`src/rtl/align16_prenorm.sv`:
```
// align16_prenorm: fp16 adder pre-normalisation stage.
// Unpacks, orders by magnitude, iteratively aligns the smaller significand.

module align16_prenorm #(
    parameter int SHIFT_STEP = 1,
    parameter bit EARLY_EXIT = 1'b1
) (
    input  logic        CLK,
    input  logic        RST_N,
    input  logic        IN_VALID,
    output logic        IN_READY,
    input  logic [15:0] IN_A,
    input  logic [15:0] IN_B,
    input  logic        IN_SUB,
    output logic        OUT_VALID,
    input  logic        OUT_READY,
    output logic        SIGN_A,
    output logic        SIGN_B,
    output logic [4:0]  OUT_EXP_HALF,
    output logic [10:0] OUT_MANT_A_HALF,
    output logic [10:0] OUT_MANT_B_HALF,
    output logic        STICKY_BIT,
    output logic        EFF_SUB,
    output logic        SPECIAL,
    output logic [15:0] SPECIAL_Q
);

    localparam logic [1:0] S_IDLE  = 2'd0;
    localparam logic [1:0] S_SHIFT = 2'd1;
    localparam logic [1:0] S_DONE  = 2'd2;

    localparam logic [4:0] STEP = 5'(SHIFT_STEP);

    logic [1:0]  state_q, state_d;
    logic        rdy_en_q;
    logic        sign_a_q, sign_a_d;
    logic        sign_b_q, sign_b_d;
    logic [4:0]  exp_q, exp_d;
    logic [10:0] mant_a_q, mant_a_d;
    logic [10:0] mant_b_q, mant_b_d;
    logic        sticky_q, sticky_d;
    logic [4:0]  cnt_q, cnt_d;
    logic        spec_q, spec_d;
    logic [15:0] spec_val_q, spec_val_d;

    logic        accept;
    logic        load;

    logic        ua_sign, ub_sign;
    logic [4:0]  ua_exp, ub_exp;
    logic [10:0] ua_sig, ub_sig;
    logic        ua_max, ub_max;
    logic        ua_inf, ub_inf;
    logic        ua_nan, ub_nan;
    logic        swap;
    logic        big_sign, small_sign;
    logic [4:0]  big_exp, small_exp;
    logic [10:0] big_sig, small_sig;
    logic [4:0]  diff;
    logic        spec_hit;
    logic [15:0] spec_val;

    logic [4:0]  sh;
    logic [10:0] sh_mask;
    logic [10:0] sh_mant;
    logic        sh_lost;
    logic [4:0]  sh_cnt;

    // Handshake: ready only once reset has been seen released.
    assign accept = IN_VALID & IN_READY;
    assign IN_READY = rdy_en_q &
                      ((state_q == S_IDLE) |
                       ((state_q == S_DONE) & OUT_READY));
    assign OUT_VALID = (state_q == S_DONE);

    // Unpack; subnormals/zero use effective exponent 1, no hidden bit.
    assign ua_sign = IN_A[15];
    assign ub_sign = IN_B[15] ^ IN_SUB;
    assign ua_max  = (IN_A[14:10] == 5'h1F);
    assign ub_max  = (IN_B[14:10] == 5'h1F);
    assign ua_inf  = ua_max & (IN_A[9:0] == 10'd0);
    assign ub_inf  = ub_max & (IN_B[9:0] == 10'd0);
    assign ua_nan  = ua_max & (IN_A[9:0] != 10'd0);
    assign ub_nan  = ub_max & (IN_B[9:0] != 10'd0);

    assign ua_exp = (IN_A[14:10] == 5'd0) ? 5'd1 : IN_A[14:10];
    assign ub_exp = (IN_B[14:10] == 5'd0) ? 5'd1 : IN_B[14:10];
    assign ua_sig = {IN_A[14:10] != 5'd0, IN_A[9:0]};
    assign ub_sig = {IN_B[14:10] != 5'd0, IN_B[9:0]};

    // Order by magnitude; a tie keeps A in front.
    assign swap = {ub_exp, ub_sig} > {ua_exp, ua_sig};

    assign big_sign   = swap ? ub_sign : ua_sign;
    assign small_sign = swap ? ua_sign : ub_sign;
    assign big_exp    = swap ? ub_exp  : ua_exp;
    assign small_exp  = swap ? ua_exp  : ub_exp;
    assign big_sig    = swap ? ub_sig  : ua_sig;
    assign small_sig  = swap ? ua_sig  : ub_sig;
    assign diff       = big_exp - small_exp;

    // Resolve NaN/Inf combinations to a packed result.
    always_comb begin
        spec_hit = ua_nan | ub_nan | ua_inf | ub_inf;
        spec_val = 16'h0000;
        if (ua_nan | ub_nan) begin
            spec_val = 16'h7E00;
        end else if (ua_inf & ub_inf & (ua_sign ^ ub_sign)) begin
            spec_val = 16'h7E00;
        end else if (ua_inf) begin
            spec_val = {ua_sign, 5'h1F, 10'h000};
        end else if (ub_inf) begin
            spec_val = {ub_sign, 5'h1F, 10'h000};
        end
    end

    // One alignment step: shift by min(STEP, remaining count).
    assign sh      = (cnt_q < STEP) ? cnt_q : STEP;
    assign sh_mask = (11'd1 << sh) - 11'd1;
    assign sh_mant = mant_b_q >> sh;
    assign sh_lost = |(mant_b_q & sh_mask);
    assign sh_cnt  = cnt_q - sh;

    // Next-state and datapath update.
    always_comb begin
        state_d    = state_q;
        sign_a_d   = sign_a_q;
        sign_b_d   = sign_b_q;
        exp_d      = exp_q;
        mant_a_d   = mant_a_q;
        mant_b_d   = mant_b_q;
        sticky_d   = sticky_q;
        cnt_d      = cnt_q;
        spec_d     = spec_q;
        spec_val_d = spec_val_q;
        load       = 1'b0;

        unique case (state_q)
            S_IDLE: begin
                if (accept) begin
                    load = 1'b1;
                end
            end
            S_SHIFT: begin
                mant_b_d = sh_mant;
                sticky_d = sticky_q | sh_lost;
                cnt_d    = sh_cnt;
                if ((sh_cnt == 5'd0) ||
                    (EARLY_EXIT && (sh_mant == 11'd0))) begin
                    state_d = S_DONE;
                end
            end
            S_DONE: begin
                if (OUT_READY) begin
                    if (accept) begin
                        load = 1'b1;
                    end else begin
                        state_d = S_IDLE;
                    end
                end
            end
            default: begin
                state_d = S_IDLE;
            end
        endcase

        if (load) begin
            sign_a_d   = big_sign;
            sign_b_d   = small_sign;
            sticky_d   = 1'b0;
            spec_d     = spec_hit;
            spec_val_d = spec_val;
            if (spec_hit) begin
                exp_d    = 5'd0;
                mant_a_d = 11'd0;
                mant_b_d = 11'd0;
                cnt_d    = 5'd0;
                state_d  = S_DONE;
            end else begin
                exp_d    = big_exp;
                mant_a_d = big_sig;
                mant_b_d = small_sig;
                cnt_d    = diff;
                state_d  = (diff == 5'd0) ? S_DONE : S_SHIFT;
            end
        end
    end

    // State and result registers; reset aborts any work in flight.
    always_ff @(posedge CLK or negedge RST_N) begin
        if (!RST_N) begin
            state_q    <= S_IDLE;
            rdy_en_q   <= 1'b0;
            sign_a_q   <= 1'b0;
            sign_b_q   <= 1'b0;
            exp_q      <= 5'd0;
            mant_a_q   <= 11'd0;
            mant_b_q   <= 11'd0;
            sticky_q   <= 1'b0;
            cnt_q      <= 5'd0;
            spec_q     <= 1'b0;
            spec_val_q <= 16'h0000;
        end else begin
            state_q    <= state_d;
            rdy_en_q   <= 1'b1;
            sign_a_q   <= sign_a_d;
            sign_b_q   <= sign_b_d;
            exp_q      <= exp_d;
            mant_a_q   <= mant_a_d;
            mant_b_q   <= mant_b_d;
            sticky_q   <= sticky_d;
            cnt_q      <= cnt_d;
            spec_q     <= spec_d;
            spec_val_q <= spec_val_d;
        end
    end

    assign SIGN_A          = sign_a_q;
    assign SIGN_B          = sign_b_q;
    assign EFF_SUB         = sign_a_q ^ sign_b_q;
    assign OUT_EXP_HALF    = exp_q;
    assign OUT_MANT_A_HALF = mant_a_q;
    assign OUT_MANT_B_HALF = mant_b_q;
    assign STICKY_BIT      = sticky_q;
    assign SPECIAL         = spec_q;
    assign SPECIAL_Q       = spec_val_q;

endmodule

```
`config.mk`:
```
export PLATFORM = asap7
export DESIGN_NAME = align16_prenorm
export DESIGN_NICKNAME = d
export VERILOG_FILES = /design/src/rtl/align16_prenorm.sv
export SDC_FILE = /design/constraint.sdc
export NUM_CORES = 1
export LEC_CHECK = 0
export ABC_AREA = 1
export BUFFER_PORTS_ARGS = -buffer_cell BUFx2_ASAP7_75t_R
export CELL_PAD_IN_SITES_DETAIL_PLACEMENT = 1
export CELL_PAD_IN_SITES_GLOBAL_PLACEMENT = 1
export CORE_MARGIN = 2
export CORE_UTILIZATION = 47
export CORNER = BC
export CTS_CLUSTER_SIZE = 30
export DETAILED_ROUTE_END_ITERATION = 6
export GPL_TIMING_DRIVEN = 1
export PLACE_DENSITY = 0.94
export REMOVE_ABC_BUFFERS = 1
export SETUP_SLACK_MARGIN = 30.0
export SYNTH_ARGS = -nofsm -noshare
export SYNTH_HDL_FRONTEND = slang
export SYNTH_SLANG_ARGS = --single-unit
```
`constraint.sdc`:
```
# times in ps, capacitances in fF
create_clock -name CLK -period 618 [get_ports CLK]
set_input_delay 123.6 -clock CLK [delete_from_list [all_inputs] [get_ports CLK]]
set_output_delay 123.6 -clock CLK [all_outputs]
set_load 3 [all_outputs]
```
==> Yosys cells after proc, flatten, opt, wreduce, memory -nomap -nowiden <==
Index checks and enable logic that the tools add are counted.
{ "classes": {"n_shift": 2, "mul": 0, "n_eq_ne": 8, "mux": 33, "n_div": 0, "add_sub_neg": 3, "bitwise_logic": 18, "n_lt_le_gt_ge": 2, "n_reduce_logical": 16} }
{ "ops": {"columns": ["cell", "n"], "rows": [
  ["$mux W11", 6],
  ["$mux W16", 4],
  ["$mux W5", 9],
  ["$logic_not A10 Y1", 2],
  ["$logic_not A5 Y1", 4],
  ["$reduce_bool A10 Y1", 2],
  ["$gt A16 B16 Y1", 1],
  ["$mux W2", 6],
  ["$and A11 B11 Y11", 1],
  ["$logic_not A11 Y1", 1],
  ["$reduce_or A11 Y1", 1],
  ["$shl A1 B5 Y11 const A", 1],
  ["$shr A11 B5 Y11", 1],
  ["$sub A11 B1 Y11 const B", 1],
  ["$eq A5 B5 Y1 const B", 2],
  ["$reduce_bool A5 Y1", 2],
  ["$sub A5 B5 Y5", 2],
  ["$and A1 B1 Y1", 9],
  ["$mux W1", 6],
  ["$pmux W2 S3", 1],
  ["$lt A5 B1 Y1 const B", 1],
  ["$or A1 B1 Y1", 5],
  ["$reduce_and A4 Y1", 1],
  ["$ne A3 B1 Y1 const B", 1],
  ["10 further kinds", 12]
]} }
{ "word_totals": {"inputBits": 37, "ram_bits": 0, "memories": 0, "wordCells": 93, "rom_bits": 0, "latch_bits": 0, "ff_bits": 55} }

==> Depth between registers and ports, before layout <==
Gate-level depths: netlist of run 1.
{ "depth": {"depth_word": 10, "ltp_mapped": 18, "depth_no_buf": 17} }

==> Worst setup path before layout of run 1 <==
No wires, ideal clock.
{ "synth_path": {"path_kind": "input to register", "from": "input IN_B[12]", "to": "register state_q[1]", "required_time_ps": 603.0, "path_buffers": 1, "setup_slack_ps": 242.3, "arrival_time_ps": 360.7, "stages": 16, "path_cell_list": "BUFx4f > NOR2x2 > AOI21x1 > XNOR2x2 > NAND2x1 > NOR2x2 > NAND2x2 > OAI21x1 > NAND2x2 > NAND2x2 > AND2x2 > NOR2x1 > AOI21x1 > NAND2x2 > NAND2x1 > OAI21x1"} }
{ "synth_between": {"elab_chain_len": 9, "elab_cells_between_ends": 17, "classes_between": "1 x add/sub; 1 x order compare; 1 x eq/ne; 6 x mux; 5 x bitwise; 3 x reduce/logical"} }
{ "synth_lines": {"columns": ["item", "line_no", "text"], "rows": [
  ["start: declaration", "13", "input logic [15:0] IN_B,"],
  ["$logic_not A5 Y1", "87", "assign ub_exp = (IN_B[14:10] == 5'd0) ? 5'd1 : IN_B[14:10];"],
  ["$mux W5", "87", null],
  ["$gt A16 B16 Y1", "92", "assign swap = {ub_exp, ub_sig} > {ua_exp, ua_sig};"],
  ["$mux W5 (on tied branches)", "96, 97", null],
  ["$sub A5 B5 Y5", "100", "assign diff = big_exp - small_exp;"],
  ["$logic_not A5 Y1", "184", "state_d = (diff == 5'd0) ? S_DONE : S_SHIFT;"],
  ["$mux W2", "184", null],
  ["$mux W2 (*)", "173", "if (spec_hit) begin"],
  ["$mux W2 (*)", "167", "if (load) begin"],
  ["end signal: assignment", "204", "state_q <= state_d;"],
  ["end: declaration", "34", "logic [1:0] state_q, state_d;"]
]} }
Mark *: on every way between the ends. The rest lies on a longest branch, timed or not.
A chain may end at the register's enable or synchronous reset.

==> Worst setup path in the final report of run 1 <==
{ "layout_path": {"from": "input IN_A[14]", "to": "register cnt_q[4]"} }
{ "layout_between": {"elab_chain_len": 7, "elab_cells_between_ends": 15, "classes_between": "1 x add/sub; 1 x order compare; 1 x eq/ne; 5 x mux; 5 x bitwise; 2 x reduce/logical"} }
{ "layout_lines": {"columns": ["item", "line_no", "text"], "rows": [
  ["start: declaration", "12", "input logic [15:0] IN_A,"],
  ["$logic_not A5 Y1 / $eq A5 B5 Y1 (equally long branches)", "86, 79", null],
  ["$mux W5 / $and A1 B1 Y1 (equally long branches)", "86, 83", null],
  ["$gt A16 B16 Y1 / $or A1 B1 Y1 (equally long branches)", "92, 104", null],
  ["$mux W5 (tied with other cells)", "96", "assign big_exp = swap ? ub_exp : ua_exp;"],
  ["$sub A5 B5 Y5 / $or A1 B1 Y1 (equally long branches)", "100, 104", null],
  ["$mux W5 (*)", "173", null],
  ["$mux W5 (*)", "167", null],
  ["end signal: assignment", "212", "cnt_q <= cnt_d;"],
  ["end: declaration", "42", "logic [4:0] cnt_q, cnt_d;"]
]} }
Marked as above.

==> results of run 1 <==
per-stage QoR:
step / utilization, % / worst slack [ps]
finish: 55.9 / 236
global route: 55.9 / 226
CTS: 55.9 / 238
detailed placement: 55.2 / 193
global placement: 55.0 / 160
floorplan: - / 187
metal layers:
metal | share of wire (%) | vias to the layer above | GRT usage (%)
M1 | - | 1655 | -
M2 | 35 | 2390 | 16.4
M3 | 51 | 248 | 16.9
M4 | 9.9 | 44 | 2.59
M5 | 3.2 | 0 | 1.82
M6 | 0 | 0 | 0
M7 | 0 | - | 0
state kept, by name (all words and copies together), names as in the netlist, 2 cells and up:
signal,cells
state_q,2
OUT_EXP_HALF,5
OUT_MANT_B_HALF,11
OUT_MANT_A_HALF,11
SPECIAL_Q,2
cnt_q,5
power by group:
group	total, µW	switching (µW)	internal, µW
logic	398	224	175
clock network	61.3	37.5	23.8
registers	202	33.8	168
total	661	295	366
worst min-delay path by stage:
stage	end	cells after the start	startpoint	slack (ps)
6_report	SPECIAL_Q[9]	1	SPECIAL_Q[9]	40
5_1_grt	SPECIAL_Q[9]	1	SPECIAL_Q[9]	41
4_1_cts	OUT_EXP_HALF[2]	1	OUT_EXP_HALF[2]	40
3_5_place_dp	OUT_EXP_HALF[2]	1	OUT_EXP_HALF[2]	40
3_3_place_gp	OUT_EXP_HALF[1]	1	OUT_EXP_HALF[1]	39
2_1_floorplan	OUT_EXP_HALF[1]	1	OUT_EXP_HALF[1]	38
layout make-up:
cell class	count	area, µm²	share of cell area, %
multi-input cells	297	32.0	50.9
flip-flops and latches	41	15.5	24.7
repair buffers	79	5.96	9.47
inverters	94	4.14	6.58
well taps	78	2.27	3.61
tie cells	51	2.23	3.54
clock buffers	6	0.583	0.927
clock inverters	2	0.175	0.278
cells in the mapped netlist, types with 2 or more instances:
cell          n
XOR2x2       15
OAI22x1       5
OA211x2       2
AND3x1        2
NOR3x1        5
AND5x1        6
OAI21x1      17
XNOR2x2       2
BUFx2        29
AOI22x1       7
NAND2x2       6
AND2x2        6
NAND2x1      48
INVx1        92
INVx2         2
DFFASRHQNx1  41
NOR2x2        6
OR3x1         2
OR2x2         4
OA21x2       24
NAND3x1       5
AO21x1       39
OA22x2        8
AOI21x1      15
NOR2x1       50
OR4x1         2
AO32x1       16
cell families after synthesis:
family,after synthesis,synth area share (%)
fa+ha+maj,1,0.242
simple gates,143,26.1
buf+inv,126,12.2
compound gates,136,27.7
xor+xnor,17,5.02
flops,41,28.6
other cells,2,0.161
==> run summary, run 1 <==
outcome -> finished clean
hold_ws -> 40.3 ps
share of the synthesized area in the top cell type -> 28.6%
Pre-Repair DR Iteration Count -> 3
global-route wire length before repair -> 2190 µm
most frequent cells in the layout -> 92 x INVx1, 78 x BUFx2, 50 x NOR2x1
number of fillers in the final layout -> 914
largest net degree at the start of global routing -> 42
Inserted Diodes -> 0
Yosys cell types -> 37
critical path peak fanout -> 14
crit-path max cell delay -> 42 ps
worst reg2reg startpoint -> cnt_q[2]
sequential fraction of the synthesis area -> 28.6%
clk slew on worst S/H paths -> 19 ps
critical path class -> primary input to flip-flop
row count -> 39
Post-DP HPWL -> 1130 µm
Ys Warns -> 1
CP Data Arrival Time -> 412 ps
max-slew violations -> 0
nets -> 606
Post-Route WL -> 1400 µm
vias in the first global route -> 4,256
drt wl/cell -> 2.15 µm
synth top area cells -> DFFASRHQNx1 29%, NOR2x1 8.1%, NAND2x1 7.7%
Leak -> 0.0317 µW
Final min period -> 382 ps
vias per inst -> 6.69
asr flop ratio synth -> 100%
Worst Path Required -> 649 ps
hold crit path type -> flip-flop to flip-flop
Clk Latency, worst-skew pair -> 44 ps
prevailing post-synth register cell -> DFFASRHQNx1
M3 wire length -> 716 µm
design area -> 62.9 µm²
Max Cap Viol -> 0
P per Cell Area -> 10,500 nW/µm²
die span in y -> 14.7 µm
synthesized instance count -> 466
Routed M4 length -> 138 µm
crit path from -> IN_A[14]
CP Buf/Inv Count -> 1
CP startpoint kind -> primary input
I/O Pins -> 87
Die W -> 14.7 µm
R2R depth -> 11
post-CTS sizing -> 0
reg2reg setup slack -> 307 ps
number of cells on the critical path -> 14
CP max stage cell -> OAI21x1
reg2reg end -> state_q[1]
Worst setup endpoint -> cnt_q[4]
Hold-fix buffers, CTS -> 0
max_slew headroom -> 50.1%
crit-path cells -> BUFx2 -> NOR2x1 -> NAND3x1 -> XNOR2x2 -> NAND2x1 -> NOR2x2 -> NAND2x2 -> OAI21x1 -> NAND2x1 -> OAI21x1 -> AND2x2 -> AOI21x1 -> OA21x2 -> AO21x2
CP delay by family, top -> simple AND/OR/NAND/NOR gates
H-tree depth -> 2
setup bufs post-CTS -> 0
via count -> 4,337
share of layout cells above drive strength 1 -> 28.8%
CTS tree -> built
clock root cell -> BUFx4
Tightest Pin Transition -> 160 ps
RSZ-0062 raised after global routing -> false
Final GP Congestion -> 0.530
Final Cycle Share -> 61.8%
CTS sink cnt -> 41
Fin Setup TNS -> 0 ps
Placed Area -> 62.2 µm²
mapped cell area -> 54.3 µm²
Routed Antenna Nets -> 0
area leader, netlist -> DFFASRHQNx1
port bufs -> 77
Die ar. -> 217 µm²
f_max -> 2620 MHz
global-route usage over all layers -> 7.80%
Yosys reg bits -> 41
CP endpoint kind -> flip-flop
Final Hold Fails -> 0
Area Growth Syn to Fin -> 16.0%
initial core utilization -> 48.2%
Peak supply drop -> 4170 µV
total power -> 661 µW
final setup fails -> 0
M2 wire length -> 494 µm
CTS Buf Count -> 5
drt drc -> 0
core outline area -> 113 µm²
grt total ovfl -> 0
Mean Syn Cell Area -> 0.116 µm²
Fin Clk Skew -> 2.82 ps
clock buffer depth -> 2
commonest non-fill, non-tap cell in the layout -> INVx1
Post-Layout Cell Count -> 648
Placed Instances -> 640
DRT iter0 DRCs -> 88
Note: power is estimated with default switching activity, not from simulation.
==> run 2, diff against run 1 <==
ABC_AREA = 0   (was 1)
CORE_UTILIZATION = 43   (was 47)
PLACE_DENSITY = 0.87   (was 0.94)
clock period = 375 ps   (was 618 ps; I/O delays follow)
==> run 2 against run 1 <==
Against the previous run:
- first-iteration DRC count down 22%
- area after synthesis is 7.2% lower
- sequential cell count unchanged
- design area shrank 6.3%
- count of clock-buffer cells in the layout is 1 higher
- routed wire length down 4.5%
- critical path depth decreased by 2
- global-route usage down 0.68 points
- cell count is 8.6% lower
- register-to-register slack got worse by 180 ps
- synthesized cell count decreased by 12%
- combinational power grew 61%
==> run summary, run 2 <==
CTS Buf Count -> 5 (unchanged)
f_max -> 3170 MHz
CTS sink cnt -> 41 (unchanged)
Fin Setup TNS -> 0 ps (unchanged)
hold crit path type -> flip-flop to flip-flop
most frequent cells in the layout -> 78 x BUFx2, 61 x INVx1, 56 x AO21x1
commonest non-fill, non-tap cell in the layout -> BUFx2
clock root cell -> BUFx4
Final GP Congestion -> 0.558 (+5.3%)
drt wl/cell -> 2.25 µm (+4.5%)
sequential fraction of the synthesis area -> 30.9% (+2.2 points)
mapped cell area -> 50.4 µm² (-7.2%)
Multi-input gate area -> 29.5 µm² (-7.9%)
row count -> 39 (unchanged)
Yosys reg bits -> 41 (unchanged)
max-slew violations -> 0 (unchanged)
top-count cell post-synth -> INVx1
area leader, netlist -> DFFASRHQNx1
H-tree depth -> 2 (unchanged)
setup bufs post-CTS -> 0 (unchanged)
Inserted Diodes -> 0 (unchanged)
M2 wire length -> 508 µm (+2.8%)
port bufs -> 77 (unchanged)
die span in y -> 14.8 µm (+0.52%)
Post-Layout Cell Count -> 592 (-8.6%)
Hold Path End -> SPECIAL_Q[15]
CP delay by family, top -> compound AO/OA/AOI/OAI gates
Fin Clk Skew -> 2.22 ps (-0.601 ps)
drt drc -> 0 (unchanged)
hold_sp -> SPECIAL_Q[15]
share of the synthesized area in the top cell type -> 30.9% (+2.2 points)
reg2reg end -> state_q[1]
critical path class -> primary input to flip-flop
I/O Pins -> 87 (unchanged)
Final Cycle Share -> 84.2%
clock buffer depth -> 2 (unchanged)
Pre-Repair DR Iteration Count -> 4 (+1)
prevailing post-synth register cell -> DFFASRHQNx1
synthesized instance count -> 408 (-12%)
RSZ-0062 raised after global routing -> false
crit-path cells -> BUFx2 -> OR4x1 -> XNOR2x1 -> AO21x2 -> NAND3x2 -> OR3x1 -> OA21x2 -> BUFx3 -> NAND2x1 -> AO21x1 -> AO21x1 -> AOI22x1
Final Hold Fails -> 0 (unchanged)
max_slew headroom -> 54.9% (+4.9 points)
Yosys cell types -> 41 (+11%)
Max Cap Viol -> 0 (unchanged)
crit-path max cell delay -> 40 ps (-2 ps)
reg2reg setup slack -> 130 ps (-177 ps)
post-CTS sizing -> 0 (unchanged)
largest net degree at the start of global routing -> 42 (unchanged)
CP endpoint kind -> flip-flop
Clk Latency, worst-skew pair -> 43 ps (about the same)
share of layout cells above drive strength 1 -> 33.9% (+5.1 points)
clk slew on worst S/H paths -> 18 ps (about the same)
asr flop ratio synth -> 100% (unchanged)
Post-DP HPWL -> 1060 µm (-6.4%)
CP startpoint kind -> primary input
CP Buf/Inv Count -> 2 (+1)
vias per inst -> 6.91 (+3.3%)
register cell area after layout -> 15.5 µm² (unchanged)
Placed Instances -> 584 (-8.8%)
Peak supply drop -> 8020 µV (+92%)
Final min period -> 316 ps
R2R depth -> 8 (-3)
Post-Route WL -> 1330 µm (-4.5%)
number of fillers in the final layout -> 878 (-3.9%)
synth top area cells -> DFFASRHQNx1 31%, AO21x1 9.7%, NAND2x1 6.1%
final setup fails -> 0 (unchanged)
Hold-fix buffers, CTS -> 0 (unchanged)
CTS tree -> built
nets -> 550 (-9.2%)
most used cell, CP -> AO21x1
initial core utilization -> 44.5% (-3.7 points)
grt total ovfl -> 0 (unchanged)
Routed Antenna Nets -> 0 (unchanged)
core outline area -> 113 µm² (+0.50%)
Die ar. -> 220 µm² (+1.0%)
hold path depth -> 1 (unchanged)
global-route usage over all layers -> 7.12% (-0.68 points)
Routed M4 length -> 122 µm (-12%)
Tightest Pin Transition -> 144 ps (-15.6 ps)
P per Cell Area -> 18,500 nW/µm² (+76%)
vias in the first global route -> 3,940 (-7.4%)
via count -> 4,093 (-5.6%)
global-route wire length before repair -> 2080 µm (-5.0%)
DRT iter0 DRCs -> 69 (-22%)
Die W -> 14.8 µm (+0.52%)
CP max stage cell -> OR4x1
synth cell count leaders -> 61 x INVx1, 56 x AO21x1, 41 x DFFASRHQNx1, 35 x NAND2x1
worst reg2reg startpoint -> state_q[0]
Worst Path Required -> 404 ps (-245 ps)
Area Growth Syn to Fin -> 17.2%
CP Data Arrival Time -> 345 ps (-68 ps)
outcome -> finished clean
Leak -> 0.0301 µW (-5.0%)
DR top layer -> M5
critical path peak fanout -> 20 (+6)
Ys Warns -> 1 (unchanged)
M3 wire length -> 633 µm (-12%)
Mean Syn Cell Area -> 0.123 µm² (+6.0%)
-- run 2: worst reg2reg max path, delay by kind of cell (launching register included) --
| family | cells | stage delay, ps |
|---|---|---|
| DFF | 1 | 49 |
| and+or+nand+nor | 3 | 78 |
| AOI/OAI and AO/OA | 5 | 108 |
-- run 2: cell families (layout without fill, tap and decap cells) --
family | after synthesis | in the layout | synth area share (%)
XOR/XNOR | 17 | 17 | 5.47
adder cells (fa/ha/maj) | 3 | 3 | 0.782
buffers and inverters | 93 | 150 | 10.4
other | 2 | 51 | 0.174
flip-flops | 41 | 41 | 30.9
AND/OR/NAND/NOR | 116 | 116 | 22.2
AO/OA/AOI/OAI | 136 | 136 | 30.1
-- run 2: cell type report --
cell class / count / share of cell area (%)
Tap cell: 78 / 3.85
Clock inverter: 1 / 0.124
Multi-Input combinational cell: 272 / 50.0
Inverter: 61 / 4.52
Timing Repair Buffer: 81 / 10.1
Tie cell: 51 / 3.78
Sequential cell: 41 / 26.3
Clock buffer: 7 / 1.28
-- run 2: power by group --
| group | switching, µW | internal, µW |
|---|---|---|
| Clock | 56.5 | 48.8 |
| Sequential | 67.8 | 276 |
| Combinational | 348 | 294 |
-- run 2: worst max path at each step --
stage / cells after the start / from / end
2_1_floorplan: 9 / IN_B[14] / state_q[1]
3_3_place_gp: 12 / IN_B[12] / OUT_MANT_B_HALF[3]
3_5_place_dp: 12 / IN_B[12] / OUT_MANT_B_HALF[3]
4_1_cts: 12 / IN_B[12] / OUT_MANT_B_HALF[1]
5_1_grt: 12 / IN_B[12] / OUT_MANT_B_HALF[1]
6_report: 12 / IN_B[12] / OUT_MANT_B_HALF[1]
-- run 2: per-stage QoR --
| step | cell area, µm² | hold slack (ps) | total power [µW] | worst slack (ps) | util (%) |
|---|---|---|---|---|---|
| floorplan | 49.9 | 36.9 | 819 | 24.3 | - |
| global placement | 58.2 | 40.0 | 984 | 28.1 | 51.4 |
| detailed placement | 58.2 | 40.3 | 996 | 20.7 | 51.4 |
| CTS | 59.0 | 40.5 | 1100 | 64.3 | 52.1 |
| global route | 59.0 | 42.5 | 1140 | 52.5 | 52.1 |
| finish | 59.0 | 39.8 | 1090 | 59.2 | 52.1 |
-- run 2: routing by layer --
layer	vias to the layer above	global-route usage, %
M7	-	0
M6	0	0
M5	0	2.93
M4	46	2.36
M3	230	13.7
M2	2271	15.8
M1	1546	-
